--- config.mk ---
export PLATFORM = ihp-sg13g2
export DESIGN_NAME = uart_rx_sample_engine
export DESIGN_NICKNAME = d
export VERILOG_FILES = /design/src/rtl/uart_rx_pkg.sv /design/src/rtl/rx_vote3.sv /design/src/rtl/uart_rx_sample_engine.sv
export SDC_FILE = /design/constraint.sdc
export NUM_CORES = 1
export LEC_CHECK = 0
export ABC_CLOCK_PERIOD_IN_PS = 1400
export BUFFER_PORTS_ARGS = -buffer_cell sg13g2_buf_4
export CORE_MARGIN = 25
export CORE_UTILIZATION = 55
export CTS_BUF_LIST = sg13g2_buf_4 sg13g2_buf_8
export DETAILED_ROUTE_END_ITERATION = 6
export PLACE_DENSITY = 0.79
export SYNTH_ARGS = -nofsm -noshare
export SYNTH_HDL_FRONTEND = slang
export SYNTH_SLANG_ARGS = --single-unit
--- constraint.sdc ---
create_clock -name clk -period 1.4 [get_ports clk]
set_input_delay 0.35 -clock clk [delete_from_list [all_inputs] [get_ports clk]]
set_output_delay 0.35 -clock clk [all_outputs]
set_load 0.02 [all_outputs]
--- src/rtl/uart_rx_pkg.sv ---
// Shared types and helpers for the UART receive sample engine.
package uart_rx_pkg;

    // Receive frame phase. IDLE waits for a falling edge on the line,
    // START qualifies the start bit, DATA shifts in the word, STOP checks
    // the stop bit and hands the word out.
    typedef enum logic [1:0] {
        IDLE  = 2'd0,
        START = 2'd1,
        DATA  = 2'd2,
        STOP  = 2'd3
    } rx_state_t;

    // Tick count (0-based) of the mid-bit sample point for an even
    // oversample ratio, e.g. 7 for 16x and 3 for 8x.
    function automatic int mid_point(input int os);
        return os / 2 - 1;
    endfunction

endpackage

--- src/rtl/rx_vote3.sv ---
// Three-sample majority voter for the mid-bit decision.
// The two earlier samples (cnt = MID-1 and MID) are held in a small capture
// register. The third sample is the live line value on the deciding tick
// (cnt = MID+1), so the vote is ready in the same cycle as that tick.
module rx_vote3 (
    input  logic clk,
    input  logic rst,
    input  logic cap_i,
    input  logic rxd_i,
    output logic vote_o
);

    logic [1:0] samp_q;

    // Shift in the line value on each of the two early sample ticks.
    always_ff @(posedge clk or negedge rst) begin
        if (!rst) begin
            samp_q <= '0;
        end else if (cap_i) begin
            samp_q <= {samp_q[0], rxd_i};
        end
    end

    // Majority of the two captured samples and the live third one.
    always_comb begin
        vote_o = (samp_q[1] & samp_q[0]) |
                 (samp_q[1] & rxd_i)     |
                 (samp_q[0] & rxd_i);
    end

endmodule

--- src/rtl/uart_rx_sample_engine.sv ---
// UART receive timing engine running on the baud generator's oversample
// tick. It finds the start edge, places the mid-bit sample point for any
// even oversample ratio (optionally 3-sample voted), tracks the bit index
// through start/data/stop, shifts in the word LSB first and reports false
// starts and framing errors. All outputs come straight from flops.
module uart_rx_sample_engine
    import uart_rx_pkg::*;
#(
    parameter int OVERSAMPLE = 16,
    parameter int DATA_BITS  = 8,
    parameter int VOTE       = 1
) (
    input  logic                         clk,
    input  logic                         rst,
    input  logic                         enable,
    input  logic                         os_tick,
    input  logic                         rxd,
    output logic                         sample_valid,
    output logic                         sample_bit,
    output logic [$clog2(DATA_BITS)-1:0] bit_index,
    output logic                         bit_done,
    output logic                         frame_done,
    output logic                         frame_err,
    output logic                         false_start,
    output logic [DATA_BITS-1:0]         data_out,
    output logic                         busy
);

    localparam int CW         = $clog2(OVERSAMPLE);
    localparam int BW         = $clog2(DATA_BITS);
    localparam int MID        = mid_point(OVERSAMPLE);
    // With voting the decision waits for the third sample one tick later.
    localparam int DECIDE_CNT = (VOTE != 0) ? MID + 1 : MID;

    localparam logic [CW-1:0] CNT_LAST   = CW'(OVERSAMPLE - 1);
    localparam logic [CW-1:0] CNT_DECIDE = CW'(DECIDE_CNT);
    localparam logic [BW-1:0] BIT_LAST   = BW'(DATA_BITS - 1);

    // Parameter sanity, caught at elaboration.
    if ((OVERSAMPLE % 2) != 0 || OVERSAMPLE < 4) begin : g_bad_oversample
        $error("uart_rx_sample_engine: OVERSAMPLE must be even and >= 4");
    end
    if (DATA_BITS < 5 || DATA_BITS > 9) begin : g_bad_data_bits
        $error("uart_rx_sample_engine: DATA_BITS must be in 5..9");
    end

    rx_state_t            state_q;
    logic [CW-1:0]        cnt_q;
    logic [CW-1:0]        cnt_d;
    logic [BW-1:0]        bit_idx_q;
    logic [DATA_BITS-1:0] shift_q;
    logic [DATA_BITS-1:0] shift_d;
    logic [DATA_BITS-1:0] data_q;
    logic                 sample_valid_q;
    logic                 sample_bit_q;
    logic                 bit_done_q;
    logic                 frame_done_q;
    logic                 frame_err_q;
    logic                 false_start_q;
    logic                 busy_q;

    logic                 decision;
    logic                 at_decide;
    logic                 at_last;

    // Counter wrap, sample-point and end-of-bit decode, and the next value
    // of the data shifter (new bit enters at the MSB so the first bit on
    // the line ends up in bit 0).
    always_comb begin
        cnt_d     = (cnt_q == CNT_LAST) ? '0 : cnt_q + CW'(1);
        at_decide = (cnt_q == CNT_DECIDE);
        at_last   = (cnt_q == CNT_LAST);
        shift_d   = {decision, shift_q[DATA_BITS-1:1]};
    end

    if (VOTE != 0) begin : g_vote
        logic cap;

        // Early samples are only meaningful inside a frame.
        assign cap = os_tick && enable && (state_q != IDLE) &&
                     ((cnt_q == CW'(MID - 1)) || (cnt_q == CW'(MID)));

        rx_vote3 u_vote (
            .clk    (clk),
            .rst    (rst),
            .cap_i  (cap),
            .rxd_i  (rxd),
            .vote_o (decision)
        );
    end else begin : g_single
        assign decision = rxd;
    end

    // Frame state machine with all registered outputs. Pulses default low
    // every cycle and are raised only on the clk after a qualifying tick.
    always_ff @(posedge clk or negedge rst) begin
        if (!rst) begin
            state_q        <= IDLE;
            cnt_q          <= '0;
            bit_idx_q      <= '0;
            shift_q        <= '0;
            data_q         <= '0;
            sample_valid_q <= 1'b0;
            sample_bit_q   <= 1'b0;
            bit_done_q     <= 1'b0;
            frame_done_q   <= 1'b0;
            frame_err_q    <= 1'b0;
            false_start_q  <= 1'b0;
            busy_q         <= 1'b0;
        end else begin
            sample_valid_q <= 1'b0;
            bit_done_q     <= 1'b0;
            frame_done_q   <= 1'b0;
            false_start_q  <= 1'b0;

            if (!enable) begin
                // Disabled: abandon any frame silently, keep data_out.
                state_q <= IDLE;
                cnt_q   <= '0;
                busy_q  <= 1'b0;
            end else if (os_tick) begin
                case (state_q)
                    IDLE: begin
                        if (!rxd) begin
                            state_q <= START;
                            cnt_q   <= '0;
                            busy_q  <= 1'b1;
                        end
                    end

                    START: begin
                        cnt_q <= cnt_d;
                        if (at_decide && decision) begin
                            // Line went back high before mid-bit: noise.
                            false_start_q <= 1'b1;
                            state_q       <= IDLE;
                            cnt_q         <= '0;
                            busy_q        <= 1'b0;
                        end else if (at_last) begin
                            bit_done_q <= 1'b1;
                            state_q    <= DATA;
                            bit_idx_q  <= '0;
                        end
                    end

                    DATA: begin
                        cnt_q <= cnt_d;
                        if (at_decide) begin
                            sample_valid_q <= 1'b1;
                            sample_bit_q   <= decision;
                            shift_q        <= shift_d;
                        end
                        if (at_last) begin
                            bit_done_q <= 1'b1;
                            if (bit_idx_q == BIT_LAST) begin
                                state_q <= STOP;
                            end else begin
                                bit_idx_q <= bit_idx_q + BW'(1);
                            end
                        end
                    end

                    STOP: begin
                        cnt_q <= cnt_d;
                        if (at_decide) begin
                            // Leave half a bit early so a back-to-back
                            // start edge is seen on the very next tick.
                            frame_done_q <= 1'b1;
                            frame_err_q  <= ~decision;
                            data_q       <= shift_q;
                            state_q      <= IDLE;
                            cnt_q        <= '0;
                            busy_q       <= 1'b0;
                        end
                    end

                    default: begin
                        state_q <= IDLE;
                        cnt_q   <= '0;
                        busy_q  <= 1'b0;
                    end
                endcase
            end
        end
    end

    assign sample_valid = sample_valid_q;
    assign sample_bit   = sample_bit_q;
    assign bit_index    = bit_idx_q;
    assign bit_done     = bit_done_q;
    assign frame_done   = frame_done_q;
    assign frame_err    = frame_err_q;
    assign false_start  = false_start_q;
    assign data_out     = data_q;
    assign busy         = busy_q;

endmodule
==> results of run 1 <==
==> through the flow <==
step	std cells	util (%)	setup WS, ns
final	181	68.23	0.2118
after global routing	181	68.23	0.1438
after CTS	181	68.23	0.2244
after detailed placement	165	64.69	0.1382
after global placement	165	64.69	0.1740
after floorplan	136	-	0.3139
==> layer usage <==
metal | share of wire (%) | track usage, % | wire (microns)
Metal2 | 54 | 11.66 | 2384
Metal3 | 44 | 7.413 | 1976
Metal4 | 2.0 | 0 | 90
Metal5 | 0 | 0 | 0
==> critical path, stage by stage, from the launching register on <==
cell and delay (ns):
dfrbpq_1 0.23, nor2_2 0.10, nand2_1 0.10, or3_1 0.17
nor2_1 0.08, buf_1 0.18, mux2_1 0.20
==> state kept, by name (all words and copies together) (netlist names) <==
register,count
bit_index,3
frame_err,1
data_out,8
frame_done,1
bit_done,1
cnt_q,4
shift_q,7
g_vote.u_vote.samp_q,2
busy,1
false_start,1
sample_valid,1
sample_bit,1
state_q,2
==> power by group <==
group	total, mW	internal [mW]	switching, mW
combinational	0.126	0.0440	0.0822
clock	0.476	0.250	0.226
sequential	1.33	1.31	0.0183
==> final cells by class <==
type	count	area [sq um]	share of cell area (%)
multi-input combinational	91	1018	31.29
clock buffer	9	130.6	4.016
inverter	8	45.36	1.394
timing repair buffer	33	404.6	12.44
sequential	33	1617	49.69
clock inverter	7	38.10	1.171
==> worst paths after layout <==
path,endpoint,from,cells past startpoint
max,data_out[1],cnt_q[1],6
min,busy,busy,2
max reg2reg,data_out[1],cnt_q[1],6
min reg2reg,busy,busy,2
max in group asynchronous,shift_q[4],rst,3
min in group asynchronous,sample_valid,rst,1
==> kinds of logic (layout without fill, tap and decap cells) <==
kind of cell,count (synthesis),after routing
DFF,33,33
buffers and inverters,12,57
muxes,18,18
and+or+nand+nor,47,47
xor gates and xnor gates,1,1
AOI/OAI and AO/OA,25,25
==> placed cells by master, fill, tap and decap left out, types with 4 or more instances in the layout <==
cell type   n
a21oi_1     6
and2_1      4
buf_1       8
buf_4      31
dfrbpq_1   33
inv_1      14
mux2_1     18
nand2_1    14
nand4_1     5
nor2_1      8
o21ai_1    14
==> flow_summary_export.csv, run 1 <==
group,metric,value,unit
yosys,yosys_warnings,1,
yosys,avgSynthCellArea,20.28,sq um
floorplanning,start_util,57.84,%
sta,drv_slew,0,
detailed_routing,wl_per_cell,24.60,microns
yosys,synth_compound_area_share,8.879,%
critical_path,worstPathArrival,1.28,ns
floorplanning,design.die.area,14600,sq um
clock_network,cts_htree_levels,3,
grt,overflow,0,
grt,grt_max_degree,9,
sta,hold_ws,0.3050,ns
worst_hold_path,hold_class,"reg2reg",
yosys,synth.area.top_cells,"dfrbpq_1 (59%), mux2_1 (12%), o21ai_1 (4.6%)",
cells_and_area,num-nets-final,181,
cells_and_area,diodes,0,
placement,gp_congestion,0.4971,
sta,setup_viol,0,
yosys,yosysTopAreaCell,"dfrbpq_1",
cells_and_area,area_growth,17.96,%
clock_network,cts_buffers,9,
pwr,p_total,1.929,mW
critical_path,worst-setup-path-type,"reg2reg",
yosys,synth_cell_types,28,
critical_path,rrSetupSlack,0.21,ns
detailed_routing,drc,0,
critical_path,worst-path-max-fanout,7,
floorplanning,die_h,120.8,microns
placement,io_buffers,22,
yosys,yosys.area_share.simple,15.66,%
clock_network,cts_tree,"built",
yosys,synth_top_area_share,58.62,%
run_status,outcome,"complete, no violations",
detailed_routing,drt-total-wl,4.452,mm
sta,finalHoldViolCount,0,
pwr,leakagePower,114.8,nW
sta,drv_fanout,0,
sta,finalCriticalPeriod,1.188,ns
yosys,synth_common_cells,"dfrbpq_1 (33), mux2_1 (18), nand2_1 (14), o21ai_1 (14), nor2_1 (8)",
clock_network,cts.repair.resized,0,
detailed_routing,vias,1129,
clock_network,cts_setup_buffers,0,
grt,grt_usage,4.645,%
pwr,power_density,593.0,nW/um^2
yosys,synthFlopType,"dfrbpq_1",
placement,dp.final_hpwl,3.405,mm
grt,antenna_found_initial,0,
yosys,syn-cell-area,2758,sq um
yosys,syn_inst,136,
sta,fin_tns_setup,0,ns
placement,place_area,3084,sq um
cells_and_area,fillers,224,
yosys,synth_xor_area_share,0.5263,%
sta,rsz0062_at_grt,"false",
flow_run,cap_violations,0,
floorplanning,row_count,18,
clock_network,cts-root-buf,"buf_4",
yosys,synth_comb_area_leader,"simple AND/OR/NAND/NOR gates",
critical_path,cp-end-kind,"register",
yosys,yosys_register_bits,33,
sta,fin_skew,0.006720,ns
critical_path,cp-start-kind,"register",
detailed_routing,drt_iter0_markers,75,
floorplanning,ios,23,
grt,grt_pass1_wl,7.228,mm
critical_path,required,1.50,ns
clock_network,cts_buffer_depth,2,
clock_network,clock-sinks,33,
pwr,ir_worst_vdd,0.002644,V
yosys,synth_fp_nets,141,
sta,fmax,841.6,MHz
clock_network,clk_pin_slew_worst_paths,0.04,ns
clock_network,clkLatencyLatePin,0.22,ns
yosys,synth_mux_area_share,11.84,%
floorplanning,core_area,4768,sq um
grt,grt_pass1_vias,1161,
cells_and_area,final_area,3253,sq um
cells_and_area,drive_gt1_share,20.99,%
yosys,synth.most_common_cell,"dfrbpq_1",
sta,worstMarginPinSlew,0.2081,ns
floorplanning,n_tap_cell,0,
floorplanning,fp.dieW,120.8,microns
sta,fin_crit_sh,84.87,%
detailed_routing,ant_nets,0,
clock_network,cts_hold_buf,0,
detailed_routing,dr.pass1.iters,4,
yosys,ys_seq_area_share,58.62,%
sta,slew_headroom,91.70,%
detailed_routing,routed_via_density,6.238,
(Power assumes the default switching activity.)
==> run 2: changes to the inputs <==
--- a/config.mk
+++ b/config.mk
@@ -5,10 +5,10 @@
 export SDC_FILE = /design/constraint.sdc
 export NUM_CORES = 1
 export LEC_CHECK = 0
-export ABC_CLOCK_PERIOD_IN_PS = 1400
+export ABC_CLOCK_PERIOD_IN_PS = 1000
 export BUFFER_PORTS_ARGS = -buffer_cell sg13g2_buf_4
 export CORE_MARGIN = 25
-export CORE_UTILIZATION = 55
+export CORE_UTILIZATION = 52
 export CTS_BUF_LIST = sg13g2_buf_4 sg13g2_buf_8
 export DETAILED_ROUTE_END_ITERATION = 6
 export PLACE_DENSITY = 0.79
==> constraint.sdc (replaced) <==
create_clock -name clk -period 1 [get_ports clk]
set_input_delay 0.25 -clock clk [delete_from_list [all_inputs] [get_ports clk]]
set_output_delay 0.25 -clock clk [all_outputs]
set_load 0.02 [all_outputs]
==> run 2 against run 1 <==
Against the previous run:
- sequential power grew 40%
- hold slack lost 0.065 ns
- non-clock buffer count grew 37
- final cell count grew 20%
- via count grew 14%
- critical path depth is the same
- critical endpoint is now bit_index[2]
==> flow_summary_export.csv, run 2 (synthesized netlist as in run 1, its figures left out) <==
group,metric,value,unit
run_status,outcome,"complete, no violations",
cells_and_area,diodes,0,
floorplanning,die_h,122.8,microns
cells_and_area,area_growth,31.58,%
critical_path,cp_common_cell,"and4_1",
detailed_routing,drt-total-wl,5.343,mm
critical_path,required,1.11,ns
clock_network,cts_hold_buf,0,
sta,fmax,1033,MHz
pwr,ir_worst_vdd,0.004216,V
critical_path,setup.worst_path.start,"cnt_q[1]",
cells_and_area,most-common-layout-cells,"buf_1 (37), buf_4 (31), dfrbpq_1 (28), mux2_1 (18)",
grt,grt_pass1_wl,8.510,mm
cells_and_area,layout_commonest_cell,"buf_1",
sta,rsz0062_at_grt,"true",
critical_path,path_delay_family,"simple AND/OR/NAND/NOR gates",
pwr,p_total,2.796,mW
sta,drv_fanout,0,
sta,finalCriticalPeriod,0.9679,ns
critical_path,worst-path-max-fanout,3,
grt,grt_usage,5.023,%
worst_hold_path,hold_class,"in2async",
sta,finalHoldViolCount,0,
placement,dp.final_hpwl,4.085,mm
sta,setup_viol,0,
detailed_routing,wl_per_cell,24.51,microns
cells_and_area,num-nets-final,218,
clock_network,cts_tree,"built",
detailed_routing,routed_via_density,5.927,
critical_path,cpPeakStageDelay,0.20,ns
critical_path,crit_chain,"buf_8, and4_1, and4_1, a21o_1, a22oi_1, inv_1",
critical_path,cp-start-kind,"register",
detailed_routing,vias,1292,
pwr,leakagePower,105.7,nW
floorplanning,ios,23,
detailed_routing,dr.pass1.iters,4,
critical_path,worst-setup-path-type,"reg2reg",
floorplanning,core_area,4899,sq um
grt,grt_max_degree,9,
placement,gp_congestion,0.4883,
detailed_routing,ant_nets,0,
grt,overflow,0,
floorplanning,start_util,56.30,%
grt,grt.metal3_usage,7.414,%
clock_network,cts_buffer_depth,2,
grt,grtUsagemetal2,13.22,%
sta,drv_slew,0,
sta,fin_skew,0.006269,ns
detailed_routing,drc,0,
grt,antenna_found_initial,0,
grt,grt_use_metal4,0.1492,%
critical_path,r2r-start,"cnt_q[1]",
floorplanning,design.die.area,15090,sq um
critical_path,worstPathArrival,1.07,ns
critical_path,cpMaxStageDelayCell,"dfrbpq_2",
cells_and_area,drive_gt1_share,27.52,%
cells_and_area,fillers,208,
critical_path,cp-end-kind,"register",
sta,slew_headroom,91.44,%
floorplanning,fp.dieW,122.8,microns
sta,fin_crit_sh,96.79,%
floorplanning,row_count,18,
grt,grt_busiest_layer,"Metal2",
detailed_routing,drt_iter0_markers,101,
clock_network,cts_htree_levels,3,
flow_run,cap_violations,0,
placement,io_buffers,22,
cells_and_area,largest_register_ffs,8,
floorplanning,n_tap_cell,0,
sta,worstMarginPinSlew,0.2147,ns
clock_network,clk_pin_slew_worst_paths,0.04,ns
grt,grt_pass1_vias,1305,
pwr,power_density,770.6,nW/um^2
critical_path,critPathBufInv,2,
clock_network,clock-sinks,33,
sta,fin_tns_setup,0,ns
clock_network,clkLatencyLatePin,0.22,ns
clock_network,cts-root-buf,"buf_4",
clock_network,cts_buffers,9,
-- run 2: final timing paths --
check                      cells after the start      endpoint  slack, ns
setup / recovery                               6  bit_index[2]       0.03
hold / removal                                 1   false_start       0.24
setup reg to reg                               6  bit_index[2]       0.03
hold reg to reg                                2          busy       0.31
max in group asynchronous                      2     frame_err       0.47
min in group clk                               3      cnt_q[2]       0.25
-- run 2: timing repair --
item / CTS / global route
setup buffers: 2 / 4
resized for setup: 4 / 17
endpoints found under the hold margin: 0 / 0
endpoints found under the setup margin: 16 / 29
pin swaps: 3 / 8
-- run 2: layout make-up --
cell class | instances | area, sq um | area share (%)
Inverter | 8 | 48.99 | 1.350
Clock inverter | 7 | 38.10 | 1.050
Sequential cell | 33 | 1626 | 44.80
Multi-Input combinational cell | 91 | 1054 | 29.05
Clock buffer | 9 | 130.6 | 3.600
Timing Repair Buffer | 70 | 731.2 | 20.15
-- run 2: where the power goes --
part | internal, mW | switching (mW)
Combinational | 0.110 | 0.148
Sequential | 1.84 | 0.0198
Clock | 0.350 | 0.330
-- run 2: routing by layer --
metal	up-vias	wire [microns]
Metal2	565	2845
Metal4	0	307
Metal5	-	0
Metal1	670	-
Metal3	57	2190
-- run 2: metrics by stage --
stage | utilization, % | setup slack [ns] | cells | hold WS [ns] | instance area (sq um)
3_3_place_gp | 68.37 | -0.09702 | 197 | 0.2997 | 3349
4_1_cts | 72.74 | 0.001895 | 215 | 0.2328 | 3563
3_5_place_dp | 68.37 | -0.1247 | 197 | 0.3060 | 3349
6_report | 74.07 | 0.03207 | 218 | 0.2405 | 3629
2_1_floorplan | - | 0.004761 | 136 | 0.2992 | 2763
5_1_grt | 74.07 | -0.03736 | 218 | 0.2208 | 3629
==> run 3: changes to the inputs <==
--- a/config.mk
+++ b/config.mk
@@ -5,10 +5,10 @@
 export SDC_FILE = /design/constraint.sdc
 export NUM_CORES = 1
 export LEC_CHECK = 0
-export ABC_CLOCK_PERIOD_IN_PS = 1000
+export ABC_CLOCK_PERIOD_IN_PS = 1120
 export BUFFER_PORTS_ARGS = -buffer_cell sg13g2_buf_4
 export CORE_MARGIN = 25
-export CORE_UTILIZATION = 52
+export CORE_UTILIZATION = 55
 export CTS_BUF_LIST = sg13g2_buf_4 sg13g2_buf_8
 export DETAILED_ROUTE_END_ITERATION = 6
 export PLACE_DENSITY = 0.79
==> constraint.sdc (replaced) <==
create_clock -name clk -period 1.12 [get_ports clk]
set_input_delay 0.28 -clock clk [delete_from_list [all_inputs] [get_ports clk]]
set_output_delay 0.28 -clock clk [all_outputs]
set_load 0.02 [all_outputs]
==> run 3 against run 2 <==
Against the previous run:
- clock power decreased by 14%
- total power decreased by 14%
- sequential share of layout area increased by 3.6 points
- sequential power decreased by 11%
- critical path type unchanged
- largest cell class unchanged
- largest power group unchanged
==> flow_summary_export.csv, run 3 (synthesized netlist as in run 1, its figures left out) <==
group,metric,value,unit
run_status,outcome,"complete, no violations",
sta,fmax,967.4,MHz
critical_path,cpPeakStageDelay,0.25,ns
critical_path,crit_chain,"and4_1, and4_1, a21o_1, a22oi_1, inv_1",
flow_run,cap_violations,0,
sta,slew_headroom,90.97,%
floorplanning,start_util,57.84,%
grt,grt_pass1_wl,7.444,mm
pwr,leakagePower,113.6,nW
critical_path,cp-start-kind,"register",
sta,finalHoldViolCount,0,
floorplanning,die_h,120.8,microns
placement,dp_slack,-0.04278,ns
critical_path,r2r-start,"cnt_q[3]",
critical_path,reg2reg_to,"bit_index[2]",
critical_path,worst-setup-path-type,"reg2reg",
detailed_routing,drc,0,
critical_path,rrSetupSlack,0.09,ns
clock_network,cts_buffer_depth,2,
worst_hold_path,hold_class,"in2async",
sta,drv_slew,0,
cells_and_area,largest_register_ffs,8,
cells_and_area,instances_no_fill,191,
critical_path,worst-path-max-fanout,6,
clock_network,clkLatencyLatePin,0.21,ns
critical_path,path_delay_family,"simple AND/OR/NAND/NOR gates",
detailed_routing,wl_per_cell,24.04,microns
cells_and_area,most-common-layout-cells,"dfrbpq_1 (33), buf_4 (32), mux2_1 (18), buf_1 (17)",
grt,grt_max_degree,9,
critical_path,cp-end-kind,"register",
critical_path,cp_common_cell,"and4_1",
grt,grt_pass1_vias,1157,
sta,drv_fanout,0,
clock_network,cts_buffers,9,
floorplanning,ios,23,
floorplanning,design.die.area,14600,sq um
cells_and_area,num-nets-final,191,
detailed_routing,routed_via_density,6.152,
placement,io_buffers,22,
critical_path,reg2regPathDepth,5,
clock_network,cts_hold_buf,0,
sta,finalCriticalPeriod,1.034,ns
clock_network,clock-sinks,33,
critical_path,required,1.22,ns
pwr,p_total,2.415,mW
floorplanning,core_area,4768,sq um
grt,grt_busiest_layer,"Metal2",
detailed_routing,vias,1175,
placement,dp.final_hpwl,3.612,mm
clock_network,cts_tree,"built",
detailed_routing,ant_nets,0,
detailed_routing,drt_iter0_markers,134,
sta,fin_skew,0.003389,ns
sta,worst_slack,0.08634,ns
critical_path,critPathBufInv,1,
critical_path,worstPathArrival,1.13,ns
clock_network,cts_htree_levels,3,
grt,grt.metal3_usage,7.137,%
grt,grt_usage,4.781,%
sta,fin_crit_sh,92.29,%
critical_path,cpMaxStageDelayCell,"dfrbpq_1",
sta,setup_viol,0,
cells_and_area,drive_gt1_share,21.47,%
placement,gp_congestion,0.4969,
placement,dp.cells,174,
sta,rsz0062_at_grt,"false",
pwr,power_density,723.1,nW/um^2
grt,antenna_found_initial,0,
cells_and_area,diodes,0,
grt,overflow,0,
sta,worstMarginPinSlew,0.2264,ns
detailed_routing,dr.pass1.iters,4,
floorplanning,fp.dieW,120.8,microns
cells_and_area,utilization,70.05,%
detailed_routing,drt-total-wl,4.592,mm
cells_and_area,area_growth,21.12,%
clock_network,clk_pin_slew_worst_paths,0.04,ns
cells_and_area,fillers,201,
clock_network,cts-root-buf,"buf_4",
grt,grtUsagemetal2,12.65,%
floorplanning,row_count,18,
floorplanning,n_tap_cell,0,
grt,grt_use_metal4,0,%
pwr,ir_worst_vdd,0.002931,V
cells_and_area,layout_commonest_cell,"dfrbpq_1",
[run 3: cell count changes in the layout (fill, tap and decap cells not counted), sizes merged]
cell | previous run | this run
buf | 79 | 52
[run 3: layout make-up]
cell class / count / area (sq um) / share of cell area, %
Clock buffer: 9 / 130.6 / 3.911
Clock inverter: 7 / 38.10 / 1.141
Inverter: 8 / 45.36 / 1.358
Multi-Input combinational cell: 91 / 1025 / 30.69
Sequential cell: 33 / 1617 / 48.40
Timing Repair Buffer: 43 / 484.4 / 14.50
[run 3: worst max path at each step]
stage / from / cells past startpoint / endpoint / slack (ns)
after floorplan: enable / 6 / cnt_q[3] / 0.10
after global placement: os_tick / 6 / data_out[1] / 0.01
after detailed placement: os_tick / 6 / data_out[2] / -0.04
after CTS: cnt_q[1] / 6 / data_out[2] / 0.02
after global routing: state_q[0] / 5 / data_out[2] / 0.006
final: cnt_q[3] / 5 / bit_index[2] / 0.09
[run 3: what timing repair did]
action	4_1_cts	5_1_grt
setup endpoints to repair	0	13
setup buffers	0	1
gates resized for setup	0	3
endpoints found under the hold margin	0	0
[run 3: report_power, final]
part,switching (mW),total [mW],internal [mW]
Combinational,0.109,0.172,0.0625
Clock,0.274,0.587,0.312
Sequential,0.0213,1.66,1.64
[run 3: layer usage]
metal | vias up | wire length, microns
Metal2 | 519 | 2537
Metal4 | 0 | 170
Metal5 | - | 0
Metal1 | 617 | -
Metal3 | 39 | 1884
[run 3: through the flow]
step	cell area (sq um)	setup TNS [ns]	hold WS, ns
floorplan	2758	0	0.2992
global placement	3150	0	0.2980
detailed placement	3150	-0.2585	0.3023
CTS	3319	0	0.2564
global route	3340	0	0.2462
finish	3340	0	0.2628
